**src/rtl/key_scan.sv**
```systemverilog
// key_scan: 4x4 keypad matrix scanner. Synchronizes the rows, debounces one key,
// emits its code with a one-cycle flag, then waits for a debounced release.
module key_scan #(
    parameter int SCAN_DWELL = 4,
    parameter int DEBOUNCE   = 20
) (
    input  logic       CLK_1K,
    input  logic       RST,
    input  logic [3:0] row_in,
    output logic [3:0] col_out,
    output logic [3:0] key_value,
    output logic       flag
);

    localparam int DW_W  = $clog2(SCAN_DWELL);
    localparam int CNT_W = $clog2(DEBOUNCE);
    localparam logic [DW_W-1:0]  DWELL_LAST = DW_W'(SCAN_DWELL - 1);
    localparam logic [CNT_W-1:0] CNT_LAST   = CNT_W'(DEBOUNCE - 1);

    typedef enum logic [1:0] {
        ST_SCAN,
        ST_DEBOUNCE,
        ST_HOLD
    } state_t;

    logic [3:0]       sync1, rows;
    state_t           state, state_nxt;
    logic [3:0]       col_nxt;
    logic [DW_W-1:0]  dwell, dwell_nxt;
    logic [CNT_W-1:0] cnt, cnt_nxt;
    logic [3:0]       row_lat, row_lat_nxt;
    logic [3:0]       key_nxt;
    logic             flag_nxt;
    logic [3:0]       col_rot;

    // Exactly one row pulled low: a single key on the driven column.
    function automatic logic single_key(input logic [3:0] r);
        case (r)
            4'b1110, 4'b1101, 4'b1011, 4'b0111: return 1'b1;
            default:                            return 1'b0;
        endcase
    endfunction

    function automatic logic [3:0] key_code(input logic [3:0] row, input logic [3:0] col);
        logic [1:0] r;
        logic [1:0] c;
        r = 2'd0;
        c = 2'd0;
        for (int i = 0; i < 4; i++) begin
            if (!row[i]) r = 2'(i);
            if (!col[i]) c = 2'(i);
        end
        case ({r, c})
            4'h0: return 4'h1;
            4'h1: return 4'h2;
            4'h2: return 4'h3;
            4'h3: return 4'ha;
            4'h4: return 4'h4;
            4'h5: return 4'h5;
            4'h6: return 4'h6;
            4'h7: return 4'hb;
            4'h8: return 4'h7;
            4'h9: return 4'h8;
            4'ha: return 4'h9;
            4'hb: return 4'hc;
            4'hc: return 4'hf;
            4'hd: return 4'h0;
            4'he: return 4'he;
            default: return 4'hd;
        endcase
    endfunction

    // NOTE: row_in is asynchronous to CLK_1K; two flops before any decision uses it.
    always_ff @(posedge CLK_1K or negedge RST) begin
        if (!RST) begin
            sync1 <= 4'b1111;
            rows  <= 4'b1111;
        end else begin
            // NOTE: sequential state always uses non-blocking assignments.
            sync1 <= row_in;
            rows  <= sync1;
        end
    end

    always_ff @(posedge CLK_1K or negedge RST) begin
        if (!RST) begin
            state     <= ST_SCAN;
            col_out   <= 4'b1110;
            dwell     <= '0;
            cnt       <= '0;
            row_lat   <= 4'b1111;
            key_value <= 4'h0;
            flag      <= 1'b0;
        end else begin
            state     <= state_nxt;
            col_out   <= col_nxt;
            dwell     <= dwell_nxt;
            cnt       <= cnt_nxt;
            row_lat   <= row_lat_nxt;
            key_value <= key_nxt;
            flag      <= flag_nxt;
        end
    end

    assign col_rot = {col_out[2:0], col_out[3]};

    always_comb begin
        // NOTE: every output of this block gets a default first, so no latch is inferred.
        state_nxt   = state;
        col_nxt     = col_out;
        dwell_nxt   = dwell;
        cnt_nxt     = cnt;
        row_lat_nxt = row_lat;
        key_nxt     = key_value;
        flag_nxt    = 1'b0;

        case (state)
            ST_SCAN: begin
                if (dwell == DWELL_LAST) begin
                    dwell_nxt = '0;
                    if (single_key(rows)) begin
                        state_nxt   = ST_DEBOUNCE;
                        row_lat_nxt = rows;
                        cnt_nxt     = '0;
                    end else begin
                        col_nxt = col_rot;
                    end
                end else begin
                    dwell_nxt = dwell + 1'b1;
                end
            end

            ST_DEBOUNCE: begin
                if (rows != row_lat) begin
                    state_nxt = ST_SCAN;
                    col_nxt   = col_rot;
                    dwell_nxt = '0;
                end else if (cnt == CNT_LAST) begin
                    key_nxt   = key_code(row_lat, col_out);
                    flag_nxt  = 1'b1;
                    state_nxt = ST_HOLD;
                    cnt_nxt   = '0;
                end else begin
                    cnt_nxt = cnt + 1'b1;
                end
            end

            ST_HOLD: begin
                // Release must be clean for DEBOUNCE cycles; any bounce restarts it.
                if (rows != 4'b1111) begin
                    cnt_nxt = '0;
                end else if (cnt == CNT_LAST) begin
                    state_nxt = ST_SCAN;
                    col_nxt   = col_rot;
                    dwell_nxt = '0;
                    cnt_nxt   = '0;
                end else begin
                    cnt_nxt = cnt + 1'b1;
                end
            end

            default: state_nxt = ST_SCAN;
        endcase
    end

endmodule

```
**config.mk**
```make
export PLATFORM = asap7
export DESIGN_NAME = key_scan
export DESIGN_NICKNAME = d
export VERILOG_FILES = /design/src/rtl/key_scan.sv
export SDC_FILE = /design/constraint.sdc
export NUM_CORES = 1
export LEC_CHECK = 0
export BUFFER_PORTS_ARGS = -buffer_cell BUFx2_ASAP7_75t_R
export CAP_MARGIN = 20
export CORE_AREA = 1 1 8.9 10.7
export CORNER = WC
export DETAILED_ROUTE_END_ITERATION = 8
export DIE_AREA = 0 0 9.9 11.7
export PLACE_DENSITY = 0.52
export SLEW_MARGIN = 40
export SYNTH_ARGS = -nofsm -noshare
export SYNTH_HDL_FRONTEND = slang
export SYNTH_SLANG_ARGS = --single-unit
```
**constraint.sdc**
```tcl
# times in ps, capacitances in fF
create_clock -name CLK_1K -period 390 [get_ports CLK_1K]
set_input_delay 97.5 -clock CLK_1K [delete_from_list [all_inputs] [get_ports CLK_1K]]
set_output_delay 97.5 -clock CLK_1K [all_outputs]
set_load 0.5 [all_outputs]
```
**asap7_excerpts/config.mk**
```make
# Excerpt of asap7/config.mk
# A value set with ?= is a default, which the design's own settings replace.
export DONT_USE_CELLS          = *x1p*_ASAP7* *xp*_ASAP7*
export DONT_USE_CELLS          += SDF* ICG*
export IO_PLACER_H             ?= M4
export IO_PLACER_V             ?= M5
export PLACE_DENSITY ?= 0.60
export MIN_ROUTING_LAYER       ?= M2
export MIN_CLK_ROUTING_LAYER   ?= M4
export MAX_ROUTING_LAYER       ?= M7
```
**asap7_excerpts/tech.lef**
```lef
# Excerpt of asap7/lef/asap7_tech_1x_201209.lef
LAYER M2
  TYPE ROUTING ;
  DIRECTION HORIZONTAL ;
  WIDTH 0.018 ;
  PITCH 0.045 0.036 ;
END M2
LAYER M3
  TYPE ROUTING ;
  DIRECTION VERTICAL ;
  PITCH 0.036 ;
  WIDTH 0.018 ;
END M3
LAYER M4
  TYPE ROUTING ;
  DIRECTION HORIZONTAL ;
  PITCH 0.048 ;
  WIDTH 0.024 ;
END M4
LAYER M5
  TYPE ROUTING ;
  DIRECTION VERTICAL ;
  PITCH 0.048 ;
  WIDTH 0.024 ;
END M5
LAYER M6
  TYPE ROUTING ;
  DIRECTION HORIZONTAL ;
  PITCH 0.064 ;
  WIDTH 0.032 ;
END M6
LAYER M7
  TYPE ROUTING ;
  DIRECTION VERTICAL ;
  PITCH 0.064 ;
  WIDTH 0.032 ;
  TYPE ROUTING ;
  DIRECTION VERTICAL ;
END M7
# Excerpt of asap7/lef/asap7sc7p5t_28_R_1x_220121a.lef
SITE asap7sc7p5t
  CLASS CORE ;
  SIZE 0.054 BY 0.270 ;
END asap7sc7p5t
```
**asap7_excerpts/setRC.tcl**
```tcl
# Excerpt of asap7/setRC.tcl
# Resistance in kohm and capacitance in fF, per um of wire. Final timing uses extracted values instead.
set_layer_rc -layer M2 -resistance 4.62311E-02 -capacitance 1.84542E-01
set_layer_rc -layer M3 -resistance 3.63251E-02 -capacitance 1.53955E-01
set_layer_rc -layer M4 -resistance 2.03083E-02 -capacitance 1.89434E-01
set_layer_rc -layer M5 -resistance 1.93005E-02 -capacitance 1.71593E-01
set_layer_rc -layer M6 -resistance 1.18619E-02 -capacitance 1.76146E-01
set_layer_rc -layer M7 -resistance 1.25311E-02 -capacitance 1.47030E-01
set_wire_rc -signal -resistance 3.23151E-02 -capacitance 1.73323E-01
set_wire_rc -clock -resistance 5.13971E-02 -capacitance 1.44549E-01
```
**asap7_excerpts/cells.lib**
```liberty
/* An excerpt, not the whole library; the values are those that the flow read. Cells: for some kinds
   of gate, the type with the most instances after synthesis (run 1). Some cells of the worst setup
   path after synthesis (run 1) are included. Some of that path's arcs have their delay table, in
   full. Units and nominal conditions, the same in each file, are given once. Everything else is
   left out. */
/* asap7/lib/NLDM/asap7sc7p5t_AO_RVT_SS_nldm_211120.lib.gz */
library (asap7sc7p5t_AO_RVT_SS_nldm_211120) {
  delay_model : table_lookup;
  capacitive_load_unit (1,ff);
  leakage_power_unit : "1pW";
  time_unit : "1ps";
  voltage_unit : "1V";
  nom_temperature : 100;
  nom_voltage : 0.63;
  operating_conditions (PVT_0P63V_100C) {
    process : 1;
    temperature : 100;
    voltage : 0.63;
  }
  cell (AO21x1_ASAP7_75t_R) {
    area : 0.08748;
    leakage_power () {
      value : 1595.57;
    }
    pin (Y) {
      direction : output;
      function : "(A1 * A2) + (B)";
      max_capacitance : 46.08;
    }
    pin (A1) {
      direction : input;
      capacitance : 0.514506;
      rise_capacitance : 0.514506;
      fall_capacitance : 0.50706;
    }
    pin (A2) {
      direction : input;
      capacitance : 0.528252;
      rise_capacitance : 0.528014;
      fall_capacitance : 0.528252;
    }
    pin (B) {
      direction : input;
      capacitance : 0.529141;
      rise_capacitance : 0.525341;
      fall_capacitance : 0.529141;
    }
  }
}
/* asap7/lib/NLDM/asap7sc7p5t_INVBUF_RVT_SS_nldm_220122.lib.gz */
library (asap7sc7p5t_INVBUF_RVT_SS_nldm_211120) {
  lu_table_template (delay_template_7x7_x1) {
    variable_1 : input_net_transition;
    variable_2 : total_output_net_capacitance;
  }
  cell (BUFx6f_ASAP7_75t_R) {
    area : 0.1458;
    pin (Y) {
      direction : output;
      function : "A";
      max_capacitance : 184.32;
      timing () {
        related_pin : "A";
        timing_sense : positive_unate;
        timing_type : combinational;
        cell_fall (delay_template_7x7_x1) {
          index_1 ("5, 10, 20, 40, 80, 160, 320");
          index_2 ("2.88, 5.76, 11.52, 23.04, 46.08, 92.16, 184.32");
          values ( \
            "23.4347, 26.8166, 32.4494, 42.4492, 61.4884, 99.0754, 174.014", \
            "25.3251, 28.6431, 34.2268, 44.2316, 63.2571, 100.827, 175.808", \
            "28.8082, 32.1925, 37.8381, 47.8333, 66.8814, 104.484, 179.415", \
            "35.6888, 39.0962, 44.7122, 54.6717, 73.7153, 111.175, 186.126", \
            "45.8207, 49.4843, 55.4354, 65.6246, 84.6795, 122.125, 197.015", \
            "59.1864, 63.2342, 69.599, 80.1976, 99.4632, 136.81, 211.456", \
            "76.2117, 80.7925, 87.8708, 99.0524, 118.571, 156.154, 230.7" \
          );
        }
      }
    }
    pin (A) {
      direction : input;
      capacitance : 1.11924;
      rise_capacitance : 1.11924;
      fall_capacitance : 1.11802;
    }
  }
  cell (INVx1_ASAP7_75t_R) {
    area : 0.04374;
    leakage_power () {
      value : 707.158;
    }
    pin (Y) {
      direction : output;
      function : "!A";
      max_capacitance : 46.08;
    }
    pin (A) {
      direction : input;
      capacitance : 0.578766;
      rise_capacitance : 0.578766;
      fall_capacitance : 0.578112;
    }
  }
}
/* asap7/lib/NLDM/asap7sc7p5t_OA_RVT_SS_nldm_211120.lib.gz */
library (asap7sc7p5t_OA_RVT_SS_nldm_211120) {
  cell (OA21x2_ASAP7_75t_R) {
    area : 0.10206;
    leakage_power () {
      value : 2495.68;
    }
    pin (Y) {
      direction : output;
      function : "(A1 * B) + (A2 * B)";
      max_capacitance : 92.16;
    }
    pin (A1) {
      direction : input;
      capacitance : 0.513005;
      rise_capacitance : 0.508331;
      fall_capacitance : 0.513005;
    }
    pin (A2) {
      direction : input;
      capacitance : 0.542924;
      rise_capacitance : 0.542924;
      fall_capacitance : 0.542145;
    }
    pin (B) {
      direction : input;
      capacitance : 0.531608;
      rise_capacitance : 0.531608;
      fall_capacitance : 0.525547;
    }
  }
}
/* asap7/lib/NLDM/asap7sc7p5t_SEQ_RVT_SS_nldm_220123.lib */
library (asap7sc7p5t_SEQ_RVT_SS_nldm_220123) {
  cell (DFFASRHQNx1_ASAP7_75t_R) {
    area : 0.37908;
    leakage_power () {
      value : 4004.39;
    }
    pin (QN) {
      direction : output;
      function : "IQN";
      max_capacitance : 46.08;
    }
    pin (CLK) {
      direction : input;
      capacitance : 0.433982;
      rise_capacitance : 0.433982;
      fall_capacitance : 0.433396;
    }
    pin (D) {
      direction : input;
      capacitance : 0.527811;
      rise_capacitance : 0.527811;
      fall_capacitance : 0.521693;
    }
    pin (RESETN) {
      direction : input;
      capacitance : 0.704025;
      rise_capacitance : 0.704025;
      fall_capacitance : 0.701066;
    }
    pin (SETN) {
      direction : input;
      capacitance : 1.02641;
      rise_capacitance : 1.02641;
      fall_capacitance : 1.0259;
    }
    ff (IQN,IQNN) {
      clear : "!SETN";
      clocked_on : "CLK";
      next_state : "!D";
      preset : "!RESETN";
    }
  }
}
/* asap7/lib/NLDM/asap7sc7p5t_SIMPLE_RVT_SS_nldm_211120.lib.gz */
library (asap7sc7p5t_SIMPLE_RVT_SS_nldm_211120) {
  lu_table_template (delay_template_7x7_x1) {
    variable_1 : input_net_transition;
    variable_2 : total_output_net_capacitance;
  }
  cell (AND2x4_ASAP7_75t_R) {
    area : 0.1458;
    pin (Y) {
      direction : output;
      function : "(A * B)";
      max_capacitance : 184.32;
      timing () {
        related_pin : "B";
        timing_sense : positive_unate;
        timing_type : combinational;
        cell_fall (delay_template_7x7_x1) {
          index_1 ("5, 10, 20, 40, 80, 160, 320");
          index_2 ("2.88, 5.76, 11.52, 23.04, 46.08, 92.16, 184.32");
          values ( \
            "27.274, 31.8126, 39.748, 54.1699, 82.3439, 138.339, 250.042", \
            "28.8199, 33.4569, 41.3343, 55.7993, 83.9422, 139.936, 251.659", \
            "32.4194, 37.0414, 44.9391, 59.4154, 87.6378, 143.589, 255.31", \
            "39.4953, 43.9945, 51.88, 66.2392, 94.3813, 150.322, 262.038", \
            "50.3322, 55.2363, 63.3995, 77.981, 106.042, 161.738, 273.452", \
            "64.9086, 70.3989, 78.9589, 93.7569, 122.221, 178.089, 289.758", \
            "84.5638, 90.6354, 99.9345, 115.356, 143.649, 199.659, 311.316" \
          );
        }
      }
    }
    pin (A) {
      direction : input;
      capacitance : 0.952813;
      rise_capacitance : 0.952813;
      fall_capacitance : 0.933266;
    }
    pin (B) {
      direction : input;
      capacitance : 0.914873;
      rise_capacitance : 0.914334;
      fall_capacitance : 0.914873;
    }
  }
  cell (AND3x1_ASAP7_75t_R) {
    area : 0.08748;
    leakage_power () {
      value : 1507.8;
    }
    pin (Y) {
      direction : output;
      function : "(A * B * C)";
      max_capacitance : 46.08;
    }
    pin (A) {
      direction : input;
      capacitance : 0.548668;
      rise_capacitance : 0.547046;
      fall_capacitance : 0.548668;
    }
    pin (B) {
      direction : input;
      capacitance : 0.511133;
      rise_capacitance : 0.511133;
      fall_capacitance : 0.501984;
    }
    pin (C) {
      direction : input;
      capacitance : 0.510343;
      rise_capacitance : 0.510343;
      fall_capacitance : 0.499426;
    }
  }
}
```
Yosys cells after proc, flatten, opt, wreduce, memory -nomap -nowiden --
Memories as Yosys holds them, arrays and structs flattened. A register that Yosys moved wholly into a read port is not among the register bits. Index checks and enable logic that the tools add are counted.
Word-level totals: memory bits (read-only) 64, memories 1, logic and storage cells 80, flip-flop bits (word level) 26
Cells by class: add/sub/neg operators 2, bitwise logic cells 1, eq/ne operators 18, reductions and logical operators 10, multiplexer cells 40
Memories:
- (no name shown) | words 16, bits a word 4, rd ports 1, clocked after Yosys merged registers in 1, wr ports 0, line 53 | case ({r, c})
Operators with widths (number):
- two-way mux 2 bit | 18
- two-way mux 5 bit | 5
- two-way mux 4 bit | 5
- case mux 5 bit (3 select lines) | 1
- == test 4 bit (second input constant) | 3
- inequality test 2 bit (second input constant) | 6
- case mux 2 bit (3 select lines) | 2
- case mux 4 bit (3 select lines) | 1
- two-way mux 1 bit | 8
- AND reduction 4 bit | 2
- AND reduction 3 bit | 2
- AND reduction 6 bit | 1
- adder 5 x 1 -> 5 bit (second input constant) | 1
- == test 5 bit (second input constant) | 1
- AND reduction 5 bit | 1
- == test 2 bit (second input constant) | 2
- == test 4 x 3 -> 1 bit (second input constant) | 1
- inequality test 4 bit | 1
- inequality test 4 bit (second input constant) | 1
- OR reduction 4 bit | 1
- inequality test 3 bit (second input constant) | 1
- nonzero test 3 bit | 1
- adder 2 x 1 -> 2 bit (second input constant) | 1
- == test 2 x 1 -> 1 bit (second input constant) | 1
- 4 further kinds | 4

Longest topological paths before layout --
Gate-level depths: netlist (run 1).
depth after elaboration 8, depth in mapped cells 8

Least setup slack after synthesis (run 1) --
No wires, ideal clock.
path type register -> register, start reg rows[0], end reg key_value[1], arrival 372.3 ps, path slack -19.5 ps, period minus slack after synthesis 409.5 ps, stages on the path, launching flop included 9, library setup time 37.1 ps, cells stage by stage DFFASRHQNx1 BUFx6f XNOR2x1 AND5x2 AND2x4 NAND2x2 INVx5 OA211x2 AOI21x1
On the way: longest elaborated chain between the ends 3
RTL lines:
- start: declaration | line 26 | logic [3:0] sync1, rows;
- start signal: assignment | line 81 | rows <= sync1;
- inequality test 4 bit | line 134 | if (rows != row_lat) begin
- NOT 1 bit (no source line)
- AND reduction 3 bit (no source line)
- end: declaration | line 11 | output logic [3:0] key_value,
No other way between the ends. A chain may end at the register's enable or synchronous reset.

Worst setup path after layout (run 1) --
start reg rows[0], end reg cnt[1]
On the way: longest elaborated chain between the ends 7, elaborated cells between the ends (all ways) 15, those cells by class eq/ne (8); mux (5); reduce/logical (2)
RTL lines:
- == test 4 bit or == test 4 x 3 -> 1 bit (tied branches) | line 38 | case (r)
- OR reduction 4 bit | line 38
- two-way mux 1 bit | line 38
- two-way mux 1 bit | line 119 | if (dwell == DWELL_LAST) begin
- two-way mux 1 bit | line 117 | case (state)
- inequality test 2 x 1 -> 1 bit (no source line)
- AND reduction 4 bit (no source line)
- end signal: assignment | line 98 | cnt <= cnt_nxt;
- end: declaration | line 30 | logic [CNT_W-1:0] cnt, cnt_nxt;
Parallel ways exist; a longest one is shown, timed or not. The select of a mux whose other input is x is not followed.

The excerpt's cells in the synthesized netlist (run 1) --
Cells by type:
- DFFASRHQNx1 | number 30, area 11.372 um2
- INVx1 | number 25, area 1.094 um2
- OA21x2 | number 11, area 1.123 um2
- AO21x1 | number 9, area 0.787 um2
- AND3x1 | number 8, area 0.700 um2
- BUFx6f | number 3, area 0.437 um2
- AND2x4 | number 1, area 0.146 um2
- types not in the excerpt (28) | number 87, area 9.856 um2
- all cells | number 174, area 25.515 um2

Cell delays on the worst setup path before layout (run 1) --
No wires, ideal clock.
Launch: path type register -> register, clock arrival at the launching flip-flop 0.0 ps
Arcs:
- DFFASRHQNx1 | arc CLK to QN, edges rise to fall, slew at the input 0.0 ps, output load 1.12 fF, cell delay 83.7 ps
- BUFx6f | arc A to Y, edges fall to fall, slew at the input 40.5 ps, output load 5.31 fF, cell delay 38.7 ps
- XNOR2x1 | arc B to Y, edges fall to fall, slew at the input 16.9 ps, output load 0.83 fF, cell delay 30.5 ps
- AND5x2 | arc E to Y, edges fall to fall, slew at the input 21.8 ps, output load 3.68 fF, cell delay 54.2 ps
- AND2x4 | arc B to Y, edges fall to fall, slew at the input 27.9 ps, output load 5.08 fF, cell delay 38.7 ps
- NAND2x2 | arc B to Y, edges fall to rise, slew at the input 20.8 ps, output load 5.88 fF, cell delay 32.8 ps
- INVx5 | arc A to Y, edges rise to fall, slew at the input 52.4 ps, output load 2.66 fF, cell delay 17.2 ps
- OA211x2 | arc C to Y, edges fall to fall, slew at the input 17.7 ps, output load 1.06 fF, cell delay 57.8 ps
- AOI21x1 | arc B to Y, edges fall to rise, slew at the input 22.6 ps, output load 0.53 fF, cell delay 18.8 ps
End of the path: arrival 372.3 ps, data required time 352.9 ps, path slack -19.5 ps

==> metrics.csv, run 1 <==
metric;value;unit
cp_cell_sequence;BUFx3 -> XNOR2x2 -> OR3x1 -> AND3x1 -> AO21x1 -> AO221x1;
cp_num_buf_inv;1;
reg2reg_from;rows[0];
die_h;11.7;um
syn_avg_cell_area;0.147;um^2
worstPathRequired;440;ps
clk_path_buf_depth;2;
setup_viol;13;
critPathMaxFanout;5;
cts_tree;done;
ys_ff_latch;30;
multi_input_area;12.5;um^2
fin_hold_ws;10.9;ps
portBuffers;14;
endpoint;cnt[1];
fin_util;0.451;
power.leakage;362;nW
instances_no_fill;322;
seqCellArea;11.4;um^2
slowest_stage;DFFASRHQNx1;
grt_pass1_wl;760;um
fill_cells;404;
place_area;31.1;um^2
arrival;455;ps
synth_warnings;1;
area_growth;30.7;%
ys_top_cells_by_area;DFFASRHQNx1, OA21x2, INVx1;
start_util;0.345;
drc_errors;0;
cts_inserted_buffers;5;
syn_inst;174;
grt_util_all_layers;0.0512;
busiest_layer;M3;
grt_util_m4;0.0207;
r2r_slack;-14;ps
end_kind;register;
maxCapViolations;0;
cts_root_buffer;BUFx2;
htreeDepth;2;
outcome;finished with violations;
fin_crit_sh;1.04;
gr-total-overflow;0;
ant_nets;0;
relSlewSlack;0.724;
clock_skew;8.98;ps
synth_area;25.5;um^2
start_kind;register;
ir_drop;1610;uV
ctsHoldBuffers;0;
critPathTopFamily;flip-flops;
rsz0062_at_grt;yes;
grt_max_degree;22;
cts_sinks;30;
fp-row-count;35;
dp.cells;306;
r2r_end;cnt[1];
finalMaxSlewViolations;0;
fmax;2470;MHz
layout.nets;257;
grt_util_m3;0.111;
dp_hpwl;350;um
cp_slowest_stage_delay;124;ps
drive_gt1_frac;0.397;
hold_path_class;primary input to asynchronous set/reset pin;
power_density;7940;nW/um^2
die_x;9.90;um
use_m2;0.103;
clkTransAtPathRegs;47;ps
post_drt_wl_per_cell;1.40;um
worst_pin_slew;88.5;ps
drt-vias-per-instance;5.61;
first_iter_violations;29;
crit_start;rows[0];
ios;15;
gp_congestion;0.547;
synth_top_area_share;0.446;
r2r.worst_path.cells;6;
ys_seq_area_frac;0.446;
clock_latency;76;ps
total_power;0.000265;W
fin_area;33.3;um^2
routed_wl;452;um
violations;negative setup slack;
grt_pass1_vias;1674;
diodes;0;
vias;1808;
post-synth-top-area-cell;DFFASRHQNx1;
finalHoldViolations;0;
timing.final.ws_setup;-14.2;ps
dieArea;116;um^2
min_period;404;ps
dr.pass1.iters;2;
core-area;74.0;um^2
synthDistinctLibCells;35;
worstSetupPathType;register to register;
crit_cells;6;
==> worst min-delay path by stage <==
stage,start,endpoint,depth (start not counted)
3_5_place_dp,sync1[2],rows[2],1
2_1_floorplan,RST,col_out[1],0
5_1_grt,RST,cnt[0],1
3_3_place_gp,sync1[1],rows[1],1
6_report,RST,cnt[0],1
4_1_cts,row_in[3],sync1[3],1
==> layout by cell type (no fill, tap or decap), drive strengths merged <==
cell type / instances
AND2: 8
AND3: 8
AND4: 5
AND5: 3
AO21: 9
AO221: 4
AO31: 1
AO32: 2
AOI21: 8
BUF: 58
DFFASRHQN: 30
INV: 26
NAND2: 7
NOR2: 7
NOR3: 1
OA21: 11
OA211: 4
OA31: 2
OA33: 1
OAI21: 5
OR2: 4
OR3: 4
OR4: 3
OR5: 5
TIEHI: 30
XNOR2: 5
XOR2: 1
==> cells in the mapped netlist <==
master and instances:
OR3x1 4, OA31x2 1, INVx5 1, AND2x4 1, AO31x2 1, OA21x2 11
XOR2x2 1, DFFASRHQNx1 30, AO32x1 2, OR5x1 5, AND4x1 4, AND3x1 8
OAI21x1 5, AO21x1 9, BUFx2 5, OA211x2 4, OA33x2 1, AOI21x1 8
XNOR2x1 4, AO221x1 4, BUFx6f 3, AND4x2 1, OR4x1 3, AND5x2 1
NOR3x1 1, NAND2x2 1, AND2x2 7, XNOR2x2 1, NAND2x1 6, TIEHIx1 1
INVx1 25, NOR2x1 7, BUFx4f 2, OR2x2 4, AND5x1 2
==> metrics by stage <==
| step | TNS (ps) | setup slack (ps) |
|---|---|---|
| final | -128 | -14.2 |
| after detailed placement | -107 | -16.4 |
| after floorplan | -38.7 | -19.4 |
| after global routing | -269 | -25.1 |
| after CTS | -106 | -12.7 |
| after global placement | -104 | -14.3 |
==> power by group <==
group | total (W) | switching, W | internal (W) | leakage [nW]
registers | 0.0000881 | 0.0000122 | 0.0000759 | 69.1
clock network | 0.0000509 | 0.0000237 | 0.0000272 | 13.2
logic | 0.000126 | 0.0000611 | 0.0000642 | 280
==> state kept, by name, summed over array words and instances (netlist names) <==
| name | count |
|---|---|
| cnt | 5 |
| col_out | 4 |
| key_value | 4 |
| row_lat | 4 |
| rows | 4 |
| sync1 | 4 |
| dwell | 2 |
| state | 2 |
| flag | 1 |
==> timing repair <==
item                                    4_1_cts  5_1_grt
setup buffers                                 3        2
cloned                                        1        0
pin swaps                                    13        7
endpoints found under the setup margin       12       19
gates resized for setup                       7        5
==> cell families (layout without fill, tap and decap cells) <==
kind of cell              after synthesis  count (layout)  share of synthesized area
xor gates and xnor gates                6               6                     0.0400
DFF                                    30              30                      0.446
buffers and inverters                  36              84                     0.0874
AOI/OAI and AO/OA                      46              47                      0.208
other                                   1              30                    0.00171
and+or+nand+nor                        55              55                      0.217
==> per-layer routing <==
layer,wire (um),up-vias
M1,-,724
M2,171,1019
M3,241,56
M4,28,9
M5,10,0
M6,0,0
M7,0,-
==> area by class of cell <==
cell class | count | area share
Tap cell | 70 | 0.0612
Tie cell | 30 | 0.0394
Sequential cell | 30 | 0.341
Multi-Input combinational cell | 108 | 0.373
Timing Repair Buffer | 50 | 0.124
Inverter | 26 | 0.0363
Clock buffer | 8 | 0.0245
No activity file was read; power rests on OpenSTA's default activity.
==> inputs of run 2 (changes only) <==
--- a/config.mk
+++ b/config.mk
@@ -16,3 +16,4 @@
 export SYNTH_ARGS = -nofsm -noshare
 export SYNTH_HDL_FRONTEND = slang
 export SYNTH_SLANG_ARGS = --single-unit
+export TNS_END_PERCENT = 50
==> metrics.csv, run 2 (same netlist as run 1, synthesis figures left out) <==
metric;value;unit
dr.pass1.iters;4;
diodes;0;
crit_start;rows[3];
violations;negative setup slack;
ios;15;
cts_sinks;30;
cts_tree;done;
final_cell_mix;BUFx2, DFFASRHQNx1, TIEHIx1, INVx1, OA21x2;
fmax;2450;MHz
ir_drop;1700;uV
drive_gt1_frac;0.390;
rsz0062_at_grt;yes;
drc_errors;0;
area_growth;30.1;%
r2r_end;cnt[3];
vias;1760;
relSlewSlack;0.742;
fin_util;0.448;
first_iter_violations;19;
slowest_stage;DFFASRHQNx1;
dp_hpwl;356;um
endpoint;cnt[3];
cp_cell_sequence;BUFx6f -> XNOR2x2 -> OR3x1 -> AND3x1 -> AO21x1 -> AO221x1;
arrival;457;ps
hold_path_class;primary input to asynchronous set/reset pin;
worstSetupPathType;register to register;
switching_share;0.367;
htreeDepth;2;
power.leakage;356;nW
power_frac_clock;0.200;
end_kind;register;
wl_m2;167;um
r2r.worst_path.cells;6;
finalHoldViolations;0;
gp_congestion;0.557;
grt_max_degree;22;
grt_util_all_layers;0.0512;
clock_latency;76;ps
worst_pin_slew;82.5;ps
fp-row-count;35;
cts_inserted_buffers;5;
finalMaxSlewViolations;0;
start_kind;register;
routed_wl;450;um
maxCapViolations;0;
largest_reg_flops;5;
power_density;8010;nW/um^2
fin_crit_sh;1.05;
clk_path_buf_depth;2;
clock_skew;8.04;ps
cp_slowest_stage_delay;121;ps
setup_viol;12;
p_switching;0.0000976;W
fill_cells;403;
power_frac_comb;0.470;
cts_root_buffer;BUFx2;
layout.nets;256;
place_area;31.1;um^2
portBuffers;14;
tns;-91.0;ps
reg2reg_from;rows[3];
grt_pass1_wl;764;um
top_register;cnt;
wl_m3;244;um
dieArea;116;um^2
outcome;finished with violations;
post_drt_wl_per_cell;1.40;um
die_h;11.7;um
fin_area;33.2;um^2
sequentialPowerShare;0.330;
r2r_slack;-19;ps
grt_pass1_vias;1686;
start_util;0.345;
worstPathRequired;438;ps
min_period;409;ps
drt-vias-per-instance;5.48;
final_common_cell;BUFx2;
clkTransAtPathRegs;48;ps
gr-total-overflow;0;
core-area;74.0;um^2
ant_nets;0;
die_x;9.90;um
critPathMaxFanout;5;
timing.final.ws_setup;-18.6;ps
route.m4.wl;28;um
p_int;0.000168;W
[run 2: how the worst min path moves through the flow]
stage / from / to / slack, ps / cells past startpoint
5_1_grt: row_in[1] / sync1[1] / 5 / 1
2_1_floorplan: RST / col_out[1] / 55 / 0
3_3_place_gp: sync1[2] / rows[2] / 68 / 1
6_report: RST / cnt[1] / 13 / 1
4_1_cts: row_in[0] / sync1[0] / 10 / 1
3_5_place_dp: sync1[2] / rows[2] / 68 / 1
[run 2: power groups by stage]
stage	combinational (W)	sequential (W)	clock, W
final	0.000125	0.0000876	0.0000531
after global routing	0.000132	0.0000889	0.0000565
after CTS	0.000124	0.0000879	0.0000541
after detailed placement	0.000122	0.0000899	0
after global placement	0.000122	0.0000899	0
after floorplan	0.0000977	0.0000911	0
[run 2: critical path, delay by kind of cell, from the launching register on]
family / cells / cell delay [ps]
XOR/XNOR: 1 / 47
flip-flops: 1 / 121
buffers and inverters: 1 / 44
AND/OR/NAND/NOR: 2 / 77
AO/OA/AOI/OAI: 2 / 92
[run 2: what timing repair did]
item	in CTS	in global routing
cloned	1	0
pin swaps	14	3
setup buffers	4	0
setup endpoints to repair	14	18
hold buffers	0	0
resized for setup	6	1
[run 2: layout make-up]
type | instances | area [um^2] | share of cell area
clock buffer | 7 | 0.773 | 0.0233
clock inverter | 1 | 0.0729 | 0.00220
inverter | 26 | 1.20 | 0.0360
multi-input combinational | 108 | 12.4 | 0.373
sequential | 30 | 11.4 | 0.343
tap | 70 | 2.04 | 0.0615
tie | 30 | 1.31 | 0.0395
timing repair buffer | 49 | 4.02 | 0.121
[run 2: stage by stage]
stage                     instances  power (W)  worst slack, ps  hold slack, ps
after floorplan                 203   0.000189            -19.4            54.7
after global placement          306   0.000212            -14.7            67.8
after detailed placement        306   0.000212            -17.3            68.0
after CTS                       319   0.000266            -15.7            10.3
after global routing            321   0.000278            -30.7            4.53
final                           321   0.000266            -18.6            13.4
[run 2: routing by layer]
layer | GRT usage | vias up | share of wire
M6 | 0 | 0 | 0
M2 | 0.101 | 976 | 0.37
M5 | 0.0142 | 0 | 0.020
M7 | 0 | - | 0
M3 | 0.114 | 53 | 0.54
M4 | 0.0193 | 8 | 0.062
M1 | - | 723 | -
==> inputs of run 3 (changes only) <==
--- a/config.mk
+++ b/config.mk
@@ -9,6 +9,7 @@
 export CAP_MARGIN = 20
 export CORE_AREA = 1 1 8.9 10.7
 export CORNER = WC
+export CTS_BUF_LIST = BUFx8_ASAP7_75t_R
 export DETAILED_ROUTE_END_ITERATION = 8
 export DIE_AREA = 0 0 9.9 11.7
 export PLACE_DENSITY = 0.52
==> metrics.csv, run 3 (same netlist as run 1, synthesis figures left out) <==
metric;value;unit
fmax;2490;MHz
routed_wl;464;um
wl_m2;164;um
dp_hpwl;356;um
gr-total-overflow;0;
ios;15;
drt-vias-per-instance;5.54;
cts_root_buffer;BUFx8;
grt_max_degree;22;
portBuffers;14;
dr.pass1.iters;4;
cts_inserted_buffers;5;
p_switching;0.0000986;W
layout.nets;255;
start_kind;register;
gp_congestion;0.557;
cts_tree;done;
multi_input_area;12.4;um^2
start_util;0.345;
power.leakage;359;nW
sequentialPowerShare;0.321;
die_x;9.90;um
grt_util_m4;0.0193;
min_period;401;ps
grt_util_m3;0.118;
grt_pass1_vias;1694;
timing.final.ws_setup;-11.4;ps
area_growth;30.6;%
largest_reg_flops;5;
ant_nets;0;
seqCellArea;11.4;um^2
first_iter_violations;26;
final_cell_mix;BUFx2, DFFASRHQNx1, TIEHIx1, INVx1, OA21x2;
clk_path_buf_depth;2;
power_frac_comb;0.453;
tns;-39.4;ps
critPathMaxFanout;5;
core-area;74.0;um^2
use_m2;0.101;
grt_util_all_layers;0.0524;
hold_path_class;primary input to asynchronous set/reset pin;
fill_cells;406;
fp-row-count;35;
wl_m3;257;um
clkTransAtPathRegs;21;ps
arrival;438;ps
switching_share;0.359;
finalMaxSlewViolations;0;
relSlewSlack;0.737;
setup_viol;9;
post_drt_wl_per_cell;1.45;um
power_density;8250;nW/um^2
fin_hold_ws;30.6;ps
worst_pin_slew;84.3;ps
fin_crit_sh;1.03;
crit_start;rows[3];
violations;negative setup slack;
drive_gt1_frac;0.388;
dieArea;116;um^2
worstPathRequired;427;ps
ir_drop;1800;uV
grt_pass1_wl;778;um
die_h;11.7;um
drc_errors;0;
clock_skew;2.97;ps
htreeDepth;2;
clock_latency;66;ps
end_kind;register;
fin_util;0.450;
reg2reg_from;rows[3];
final_common_cell;BUFx2;
rsz0062_at_grt;yes;
finalHoldViolations;0;
maxCapViolations;0;
cts_sinks;30;
dpl_worst_slack;-17.3;ps
worstSetupPathType;register to register;
p_int;0.000176;W
top_register;cnt;
vias;1774;
busiest_layer;M3;
outcome;finished with violations;
diodes;0;
route.m4.wl;32;um
power_frac_clock;0.227;
run 3: cell types whose count changed in the layout (fill, tap and decap cells not counted):
cell	before	now
INVx2	0	2
BUFx2	43	38
BUFx3	6	5
BUFx8	0	5
BUFx10	2	0
run 3: final cells by class:
type,instances,share of cell area
Sequential cell,30,0.341
Tap cell,70,0.0613
Tie cell,30,0.0394
Clock inverter,3,0.00569
Inverter,26,0.0359
Clock buffer,5,0.0263
Multi-Input combinational cell,108,0.372
Timing Repair Buffer,48,0.118
run 3: worst paths after layout:
check | slack, ps | end | depth (start not counted)
max in group asynchronous | 252 | cnt[4] | 3
hold reg to reg | 69 | rows[1] | 1
hold / removal | 31 | cnt[1] | 1
min in group CLK_1K | 31 | sync1[0] | 1
setup / recovery | -11 | cnt[3] | 6
setup reg to reg | -11 | cnt[3] | 6
run 3: power groups by stage:
stage               combinational, W   clock, W  sequential [W]
detailed placement          0.000122          0       0.0000899
global route                0.000132  0.0000656       0.0000895
finish                      0.000124  0.0000623       0.0000882
CTS                         0.000124  0.0000632       0.0000885
global placement            0.000122          0       0.0000899
floorplan                  0.0000977          0       0.0000911
run 3: metal layers:
| metal | up-vias | share of wire |
|---|---|---|
| M7 | - | 0 |
| M6 | 0 | 0 |
| M2 | 972 | 0.35 |
| M5 | 0 | 0.019 |
| M1 | 721 | - |
| M4 | 10 | 0.069 |
| M3 | 71 | 0.55 |
run 3: timing repair:
| action | CTS | global route |
|---|---|---|
| cloned | 1 | 0 |
| resized for setup | 5 | 2 |
| setup buffers | 3 | 0 |
| hold buffers | 0 | 0 |
| pin swaps | 15 | 6 |
| setup endpoints to repair | 11 | 17 |
run 3: per-stage QoR:
stage          power [W]  cells  cell area, um^2
3_5_place_dp    0.000212    306             31.1
6_report        0.000275    320             33.3
2_1_floorplan   0.000189    203             26.8
5_1_grt         0.000287    320             33.3
4_1_cts         0.000276    318             33.0
3_3_place_gp    0.000212    306             31.1
run 3: worst max-delay path: stages (launching register included):
cell and delay (ps):
DFFASRHQNx1 112, BUFx6f 44, XNOR2x2 47, OR3x1 32
AND3x1 44, AO21x1 43, AO221x1 49
